[src/rtl/tdm_demux8.sv]
// Receive side of an 8-slot TDM link: rebuilds parallel frames from a serial
// bit stream, using frame_sync to acquire alignment and slot wrap to keep it.
module tdm_demux8 #(
  parameter int NUM_CH = 8,
  parameter int SEL_W  = 3
) (
  input  logic              clk,
  input  logic              rst_n,
  input  logic              din,
  input  logic              din_valid,
  input  logic              frame_sync,
  output logic [NUM_CH-1:0] dout,
  output logic              dout_valid,
  output logic [SEL_W-1:0]  slot,
  output logic              locked,
  output logic              sync_err
);

  typedef enum logic {
    HUNT,
    LOCKED
  } state_e;

  localparam logic [SEL_W-1:0] LAST_SLOT  = SEL_W'(NUM_CH - 1);
  localparam logic [SEL_W-1:0] FIRST_DATA = SEL_W'(1);

  state_e            state_q;
  logic [SEL_W-1:0]  slot_q;
  logic [NUM_CH-1:0] shadow_q;
  logic [NUM_CH-1:0] dout_q;
  logic              dout_valid_q;
  logic              sync_err_q;
  logic              locked_q;

  logic [SEL_W-1:0]  slot_d;
  logic [NUM_CH-1:0] frame_d;
  logic [NUM_CH-1:0] restart_d;

  // NUM_CH is a power of two, so the natural counter overflow is the slot wrap.
  always_comb begin
    slot_d    = slot_q + 1'b1;
    frame_d   = {din, shadow_q[NUM_CH-2:0]};
    restart_d = {{(NUM_CH-1){1'b0}}, din};
  end

  always_ff @(posedge clk or negedge rst_n) begin
    if (!rst_n) begin
      state_q      <= HUNT;
      slot_q       <= '0;
      shadow_q     <= '0;
      dout_q       <= '0;
      dout_valid_q <= 1'b0;
      sync_err_q   <= 1'b0;
      locked_q     <= 1'b0;
    end else begin
      dout_valid_q <= 1'b0;
      sync_err_q   <= 1'b0;
      if (din_valid) begin
        case (state_q)
          HUNT: begin
            if (frame_sync) begin
              shadow_q <= restart_d;
              slot_q   <= FIRST_DATA;
              state_q  <= LOCKED;
              locked_q <= 1'b1;
            end
          end
          LOCKED: begin
            // A sync anywhere but slot 0 (including the last slot) aborts the frame.
            if (frame_sync && (slot_q != '0)) begin
              sync_err_q <= 1'b1;
              shadow_q   <= restart_d;
              slot_q     <= FIRST_DATA;
            end else begin
              shadow_q[slot_q] <= din;
              slot_q           <= slot_d;
              if (slot_q == LAST_SLOT) begin
                dout_q       <= frame_d;
                dout_valid_q <= 1'b1;
              end
            end
          end
          default: begin
            state_q  <= HUNT;
            locked_q <= 1'b0;
            slot_q   <= '0;
          end
        endcase
      end
    end
  end

  assign dout       = dout_q;
  assign dout_valid = dout_valid_q;
  assign slot       = slot_q;
  assign locked     = locked_q;
  assign sync_err   = sync_err_q;

endmodule

[config.mk]
export PLATFORM = ihp-sg13g2
export DESIGN_NAME = tdm_demux8
export DESIGN_NICKNAME = d
export VERILOG_FILES = /design/src/rtl/tdm_demux8.sv
export SDC_FILE = /design/constraint.sdc
export NUM_CORES = 1
export LEC_CHECK = 0
export BUFFER_PORTS_ARGS = -buffer_cell sg13g2_buf_4
export CORE_MARGIN = 25
export CORE_UTILIZATION = 25
export DETAILED_ROUTE_END_ITERATION = 10
export HOLD_SLACK_MARGIN = 0.02
export PLACE_DENSITY_LB_ADDON = 0.2
export SLEW_MARGIN = 0
export SYNTH_ARGS = -nofsm -noshare
export SYNTH_HDL_FRONTEND = slang
export SYNTH_SLANG_ARGS = --single-unit
[constraint.sdc]
create_clock -name clk -period 2.2 [get_ports clk]
set_input_delay 0.22 -clock clk [delete_from_list [all_inputs] [get_ports clk]]
set_output_delay 0.22 -clock clk [all_outputs]
set_load 0.03 [all_outputs]
==> results of run 1 <==
==> layout make-up <==
class                      instances  area share, %
sequential                        22           50.5
multi-input combinational         53           29.6
timing repair buffer              23           13.9
clock buffer                       5           3.40
inverter                           8           2.04
clock inverter                     2          0.510
==> worst max-delay path, cell delays in order, from the launching register on <==
cell      delay, ns
dfrbpq_1       0.27
and3_1         0.18
and4_1         0.21
buf_1          0.19
mux2_1         0.20
==> stage by stage <==
stage / util [%] / cell area (µm²) / hold WS [ns] / setup WS, ns
finish: 30.2 / 2130 / 0.220 / 1.03
detailed placement: 29.0 / 2050 / 0.284 / 1.01
CTS: 30.2 / 2130 / 0.210 / 1.00
global route: 30.2 / 2130 / 0.210 / 0.931
floorplan: - / 1820 / 0.297 / 1.13
global placement: 29.0 / 2050 / 0.283 / 1.06
==> synth_stat cells <==
cell type / count / area [µm²]
nand3_1: 4 / 36.3
inv_1: 8 / 43.5
nor2_1: 4 / 29.0
o21ai_1: 7 / 63.5
nor3_1: 4 / 36.3
a21oi_1: 3 / 27.2
nor3_2: 2 / 32.7
buf_8: 3 / 70.8
or2_1: 1 / 9.07
and3_1: 1 / 12.7
nor4_1: 1 / 10.9
nor2b_1: 6 / 54.4
a22oi_1: 1 / 10.8
dfrbpq_1: 22 / 1080
nand2_1: 3 / 21.8
mux2_1: 15 / 272
and4_1: 1 / 14.5
==> report_power, final <==
group / internal, mW / switching [mW] / total [mW]
sequential: 0.591 / 0.0210 / 0.612
combinational: 0.0614 / 0.0650 / 0.126
clock: 0.0864 / 0.0834 / 0.170
total: 0.738 / 0.169 / 0.908
==> cell families (layout without fill, tap and decap cells) <==
family                 Yosys count  in the layout  share of synthesized area, %
multiplexers                    15             15                          14.9
buffers and inverters           11             38                          6.27
AO/OA/AOI/OAI                   11             11                          5.57
AND/OR/NAND/NOR                 27             27                          14.1
flip-flops                      22             22                          59.1
==> worst max path at each step <==
stage	from	to	slack [ns]
after global placement	slot[1]	dout[6]	1.06
after global routing	slot[1]	dout[6]	0.93
final	slot[1]	dout[5]	1.03
after CTS	slot[1]	dout[5]	1.00
after detailed placement	slot[1]	dout[6]	1.01
after floorplan	slot[0]	dout[0]	1.13
==> metal layers <==
| layer | wire, µm | vias to the layer above | track usage, % |
|---|---|---|---|
| Metal1 | - | 368 | - |
| Metal2 | 1530 | 287 | 5.58 |
| Metal3 | 1450 | 8 | 4.29 |
| Metal4 | 34 | 0 | 0 |
| Metal5 | 0 | - | 0 |
==> state kept, by name, summed over array words and instances, names as in the netlist <==
register    count
state_q         1
shadow_q        7
dout_valid      1
locked          1
slot            3
sync_err        1
dout            8
==> impl_results.md, run 1 <==
* Drt drc at 0
* Most frequent cells in the layout: buf_4 (23), dfrbpq_1 (22), mux2_1 (15)
* Hold crit path type: in -> reg
* Arr. time, crit path at 1.24 ns
* Worst-Skew Late Latency at 0.19 ns
* TNS Setup at 0 ns
* All-Layer GR Usage at 2.44%
* First DRT Iteration DRCs at 40
* Antenna viol nets, final at 0
* Slew at the pin with the worst max-slew slack at 0.236 ns
* IO Pins at 19
* Clock Path Buffers at 2
* DP HPWL at 2420 µm
* CTS tree: built
* GP Congestion at 0.493
* Post-Route WL at 3010 µm
* Syn Nets at 91
* Die W at 135 µm
* Worst r2r src: slot[1]
* Mapped Area at 1820 µm²
* Hold Buf Count CTS at 0
* Chip height at 135 µm
* CP Capture Type: flop
* Sequential area share after synthesis at 59.1%
* Slew Limit Fails at 0
* First-pass GRT wire length at 4690 µm
* Minimum clock period at 1.17 ns
* TritonCTS Buffers at 5
* Lkg Pwr at 317 nW
* Final Instance Count excl. Fillers at 113
* Num tapcells at 0
* Synth Register Bits at 22
* Number of gates resized after cts at 0
* Worst-case hold path end point: slot[1]
* Clock tree sinks at 22
* PD cells at 426 nW/µm²
* Crit Path Class: reg -> reg
* Synth unique cells at 17
* Synth warnings at 1
* Number of instances in the placed design at 106
* Drt wl/cell at 26.6 µm
* Synth Instances at 86
* Max Cap Viol at 0
* Final Hold Vio Count at 0
* DR vias/cell at 5.87
* Peak Freq at 853 MHz
* First-pass DRT Iterations at 4
* Initial Util at 25.8%
* Core area at 7070 µm²
* CP required at 2.27 ns
* Area of the multi-input gates at 631 µm²
* R2r setup slk at 1.03 ns
* WHS Path Cells at 2
* Worst setup SP type: flop
* Crit path max fanout at 8
* R2R Path End: dout[5]
* Largest net degree at the start of global routing at 9
* Total congestion overflow at 0
* RSZ-0062 raised after global routing: false
* Result of the run: completed
* CTS HTree Levels at 2
* Overall Power at 908 µW
* Layout overhead on the synthesized area at 17.0%
* Reg area at 1080 µm²
* Avg Inst Size Synth at 21.2 µm²
* Post-CTS Repair Setup Buffers at 0
* Worst IR Drop VDD at 0.00149 V
* Final setup viols at 0
* I/O Buffers at 18
* CTS root buffer: buf_4
* Fillcell total at 481
* Post-layout nets at 118
* Commonest non-fill, non-tap cell in the layout: buf_4
* Share of layout cells above drive strength 1 at 22.1%
* Final period util at 53.3%
* Max-fanout violation count at 0
* Initial antenna violation count at 0
* Clock slew at reported path FFs at 0.04 ns
* Vias at 663
* Setup Skew at 0.00171 ns
* Vias in the first global route at 738
* Worst reg2reg path depth at 4
* Ant. Diodes at 0
* Die area at 18300 µm²
* Row count at 22
* Hold_sp: din_valid
* Worst slew margin at 90.6%
Note: power is estimated with default switching activity, not from simulation.
==> inputs of run 2 (changes only) <==
- ABC_AREA: unset -> 1
- clock period: 2.2 -> 1.22 ns (I/O delays scaled with it)
==> run 2 against run 1 <==
Effect of this change:
- hold slack worse by 0.10 ns
- critical path depth is 1 higher
- wire length is 1.9% higher
- setup slack worse by 0.88 ns
- flip-flop and latch count stayed put
- die area is 2.7% lower
- synthesized cell count is 10% higher
- global-route usage is 0.073 points higher
- sequential share of layout area is 0.65 points higher
- largest power group unchanged
- via count is 5.3% higher
- clock power is 84% higher
==> impl_results.md, run 2 <==
* Synth unique cells at 16
* CP Capture Type: flop
* Post-CTS Repair Setup Buffers at 0
* Die area at 17800 µm²
* RSZ-0062 raised after global routing: false
* CTS HTree Levels at 2
* Core area at 6590 µm²
* Slew at the pin with the worst max-slew slack at 0.209 ns
* Largest area contributor in the netlist: dfrbpq_1
* TNS Setup at 0 ns
* DP HPWL at 2390 µm
* Antenna viol nets, final at 0
* R2r setup slk at 0.15 ns
* Most frequent cells in the layout: buf_4 (23), dfrbpq_1 (22), nand2_1 (17)
* Crit path max fanout at 8
* CP cell instances: nand2_1 -> inv_1 -> nand3_1 -> buf_2 -> mux2_1
* Placed cell areas at 2020 µm²
* Sequential share of power at 67.6%
* Synth warnings at 1
* Final setup viols at 0
* Initial antenna violation count at 0
* Internal power at 1.31 mW
* Mapped Area at 1750 µm²
* Chip height at 134 µm
* Clock tree sinks at 22
* IO Pins at 19
* First-pass GRT wire length at 4780 µm
* NetSw at 319 µW
* Worst IR Drop VDD at 0.00258 V
* Worst slew margin at 91.7%
* Drt drc at 0
* CTS tree: built
* Clock share of power at 19.2%
* Post-Route WL at 3070 µm
* Setup Skew at 0.00410 ns
* Lkg Pwr at 288 nW
* Overall Power at 1.63 mW
* Final Instance Count excl. Fillers at 123
* Largest net degree at the start of global routing at 9
* I/O Buffers at 18
* DR vias/cell at 5.67
* CP max stage cell: dfrbpq_1
* Layout overhead on the synthesized area at 20.7%
* Synth Register Bits at 22
* CP required at 1.29 ns
* Fillcell total at 444
* First DRT Iteration DRCs at 29
* Row count at 21
* Most frequent cell after synthesis: dfrbpq_1
* Post-layout nets at 128
* Worst setup SP type: flop
* All-Layer GR Usage at 2.51%
* Num tapcells at 0
* Logic pwr share at 13.2%
* Slew Limit Fails at 0
* Pre-CTS setup slack at 0.169 ns
* Peak Freq at 931 MHz
* Number of gates resized after cts at 0
* Total congestion overflow at 0
* TritonCTS Buffers at 5
* Final period util at 88.1%
* CTS root buffer: buf_4
* Initial Util at 26.5%
* Hold Buf Count CTS at 0
* Arr. time, crit path at 1.15 ns
* Worst-Skew Late Latency at 0.19 ns
* Minimum clock period at 1.07 ns
* Largest cells by area after synthesis: dfrbpq_1 (62%), nand2_1 (7.1%), mux2_1 (6.2%), o21ai_1 (4.7%), inv_1 (3.1%)
* Syn Nets at 100
* Commonest non-fill, non-tap cell in the layout: buf_4
* Avg Inst Size Synth at 18.4 µm²
* Switching Share at 19.6%
* Max Cap Viol at 0
* Top FF cell, synth: dfrbpq_1
* Yosys top cell area share at 61.7%
* Result of the run: completed
* Vias in the first global route at 769
* Crit-path leading delay family: simple AND/OR/NAND/NOR gates
* Clock slew at reported path FFs at 0.04 ns
* Max-fanout violation count at 0
* Max reg flops at 8
* Number of instances in the placed design at 116
* Share of layout cells above drive strength 1 at 24.4%
* PD cells at 773 nW/µm²
* Hold crit path type: in -> async
* Sum of buffers and inverters on the critical path at 2
* Sequential area share after synthesis at 61.7%
* Ant. Diodes at 0
* Clock Path Buffers at 2
* Max incr delay on CP at 0.25 ns
* Vias at 698
* Synth Instances at 95
* First-pass DRT Iterations at 4
* Final instance area at 2110 µm²
* Drt wl/cell at 24.9 µm
* Final setup margin at 0.146 ns
* Post-synth top cells: dfrbpq_1 (22), nand2_1 (17), inv_1 (10), o21ai_1 (9)
* Crit Path Class: reg -> reg
* Final Hold Vio Count at 0
* Die W at 134 µm
* GP Congestion at 0.485
run 2: path summary, 6_finish.rpt:
check,startpoint,end,cells after the start
max,slot[1],dout[4],5
min reg2reg,locked,locked,2
min,rst_n,dout[7],1
min in group clk,frame_sync,sync_err,3
max in group asynchronous,rst_n,dout[1],2
max reg2reg,slot[1],dout[4],5
run 2: final cells by class:
class	instances	area (µm²)	share of cell area, %
inverters	10	54.4	2.58
flip-flops and latches	22	1080	51.2
clock buffers	5	72.6	3.45
clock inverters	2	10.9	0.517
multi-input cells	62	599	28.4
repair buffers	22	292	13.9
run 2: logic make-up after synthesis:
logic type,Yosys count,synth area share [%]
flops,22,61.7
simple gates,42,20.6
buf+inv,11,3.95
mux,6,6.24
compound gates,14,7.48
run 2: power by group through the flow:
stage               logic, mW  registers [mW]  clock network [mW]
finish                  0.216            1.10               0.312
global route            0.238            1.11               0.348
CTS                     0.220            1.10               0.322
detailed placement      0.219            1.11                   0
global placement        0.219            1.11                   0
floorplan              0.0911            1.14                   0
run 2: metrics by stage:
stage	hold slack (ns)	utilization, %
finish	0.120	32.0
global route	0.111	32.0
CTS	0.116	32.0
detailed placement	0.284	30.7
global placement	0.288	30.7
floorplan	0.219	-
run 2: metal layers:
metal / vias to the layer above / wire length (µm) / GRT usage, %
Metal1: 384 / - / -
Metal4: 0 / 14 / 0
Metal2: 308 / 1620 / 6.00
Metal3: 6 / 1440 / 4.22
Metal5: - / 0 / 0
==> inputs of run 3 (changes only) <==
==> constraint.sdc (replaced) <==
create_clock -name clk -period 1.22 [get_ports clk]
set_input_delay 0.244 -clock clk [delete_from_list [all_inputs] [get_ports clk]]
set_output_delay 0.244 -clock clk [all_outputs]
set_load 0.03 [all_outputs]
==> run 3 against run 2 <==
Effect of this change:
- final cell count rose by 0.81%
- hold slack improved by 0.14 ns
- largest power group unchanged
- utilization rose by 0.083 points
- largest cell class unchanged
- cell area rose by 0.26%
==> impl_results.md, run 3 (synthesis results as in run 2) <==
* Most frequent cells in the layout: buf_4 (23), dfrbpq_1 (22), nand2_1 (17)
* Max reg flops at 8
* TritonCTS Buffers at 5
* Post-CTS Repair Setup Buffers at 0
* NetSw at 318 µW
* Logic pwr share at 13.2%
* Sequential share of power at 67.6%
* Slew at the pin with the worst max-slew slack at 0.210 ns
* Internal power at 1.31 mW
* Largest net degree at the start of global routing at 9
* Hold crit path type: in -> async
* CP required at 1.29 ns
* Crit path max fanout at 8
* Number of gates resized after cts at 0
* Worst setup SP type: flop
* Chip height at 134 µm
* Max Cap Viol at 0
* Clock slew at reported path FFs at 0.04 ns
* Final instance area at 2110 µm²
* Result of the run: completed
* R2r setup slk at 0.22 ns
* Die W at 134 µm
* Total congestion overflow at 0
* I/O Buffers at 18
* Initial Util at 26.5%
* CTS HTree Levels at 2
* Drt wl/cell at 23.8 µm
* Post-layout nets at 129
* Placed cell areas at 2030 µm²
* Vias at 689
* Vias in the first global route at 774
* Initial antenna violation count at 0
* Share of layout cells above drive strength 1 at 23.4%
* All-Layer GR Usage at 2.46%
* Commonest non-fill, non-tap cell in the layout: buf_4
* Die area at 17800 µm²
* RSZ-0062 raised after global routing: false
* Lkg Pwr at 290 nW
* DR vias/cell at 5.56
* Worst r2r src: state_q
* Core area at 6590 µm²
* Clock Path Buffers at 2
* Post-Route WL at 2950 µm
* Clock share of power at 19.3%
* Worst reg2reg path depth at 5
* Num tapcells at 0
* Arr. time, crit path at 1.07 ns
* Final setup viols at 0
* Ant. Diodes at 0
* Row count at 21
* IO Pins at 19
* Worst-Skew Late Latency at 0.19 ns
* Max-fanout violation count at 0
* Layout overhead on the synthesized area at 21.0%
* PD cells at 770 nW/µm²
* CP Capture Type: flop
* Final period util at 82.2%
* GP Congestion at 0.484
* Minimum clock period at 1.00 ns
* Switching Share at 19.5%
* Worst slew margin at 91.6%
* CTS tree: built
* CTS root buffer: buf_4
* Drt drc at 0
* R2R Path End: dout[6]
* Antenna viol nets, final at 0
* Peak Freq at 998 MHz
* Slew Limit Fails at 0
* First DRT Iteration DRCs at 5
* Crit Path Class: reg -> reg
* TNS Setup at 0 ns
* Setup Skew at 0.00318 ns
* Clock tree sinks at 22
* First-pass DRT Iterations at 3
* First-pass GRT wire length at 4690 µm
* Worst IR Drop VDD at 0.00297 V
* Final Hold Vio Count at 0
* Hold Buf Count CTS at 0
* DP HPWL at 2330 µm
[run 3: cell types whose count changed in the layout (fill, tap and decap cells not counted), sizes merged]
cell / before / now
buf: 27 / 28
[run 3: per-stage QoR]
| stage | cells | power [mW] | setup WS, ns | utilization, % | hold WS [ns] |
|---|---|---|---|---|---|
| 3_5_place_dp | 117 | 1.33 | 0.159 | 30.8 | 0.283 |
| 5_1_grt | 124 | 1.69 | 0.103 | 32.0 | 0.253 |
| 2_1_floorplan | 95 | 1.23 | 0.262 | - | 0.270 |
| 4_1_cts | 124 | 1.64 | 0.209 | 32.0 | 0.252 |
| 6_report | 124 | 1.63 | 0.218 | 32.0 | 0.258 |
| 3_3_place_gp | 117 | 1.33 | 0.183 | 30.8 | 0.279 |
[run 3: cell type report]
type	count	area (µm²)
clock buffers	5	72.6
flip-flops and latches	22	1080
multi-input cells	62	599
repair buffers	23	298
clock inverters	2	10.9
fillers	437	4480
inverters	10	54.4
[run 3: power by group through the flow]
stage	combinational [mW]	sequential, mW	clock [mW]
detailed placement	0.219	1.11	0
global route	0.239	1.11	0.347
floorplan	0.0911	1.14	0
CTS	0.219	1.10	0.324
finish	0.214	1.10	0.313
global placement	0.217	1.11	0
[run 3: worst max path at each step]
stage	from	end	slack, ns	depth (start not counted)
2_1_floorplan	slot[0]	dout[2]	0.26	5
3_3_place_gp	din_valid	dout[5]	0.18	6
3_5_place_dp	din_valid	dout[2]	0.16	6
4_1_cts	state_q	dout[6]	0.21	5
5_1_grt	slot[1]	dout[6]	0.10	5
6_report	state_q	dout[6]	0.22	5
[run 3: layer usage]
layer | part of all wire [%] | routed length (µm) | vias to the layer above | GRT usage [%]
Metal2 | 51 | 1500 | 300 | 5.51
Metal5 | 0 | 0 | - | 0
Metal4 | 0.068 | 2 | 0 | 0
Metal3 | 49 | 1450 | 2 | 4.44
Metal1 | - | - | 387 | -
[run 3: worst max-delay path: stages (launching register included)]
cell and delay (ns):
dfrbpq_1 0.24, nand2_2 0.12, nor2_2 0.08, nand3_1 0.09, buf_1 0.19, mux2_1 0.17
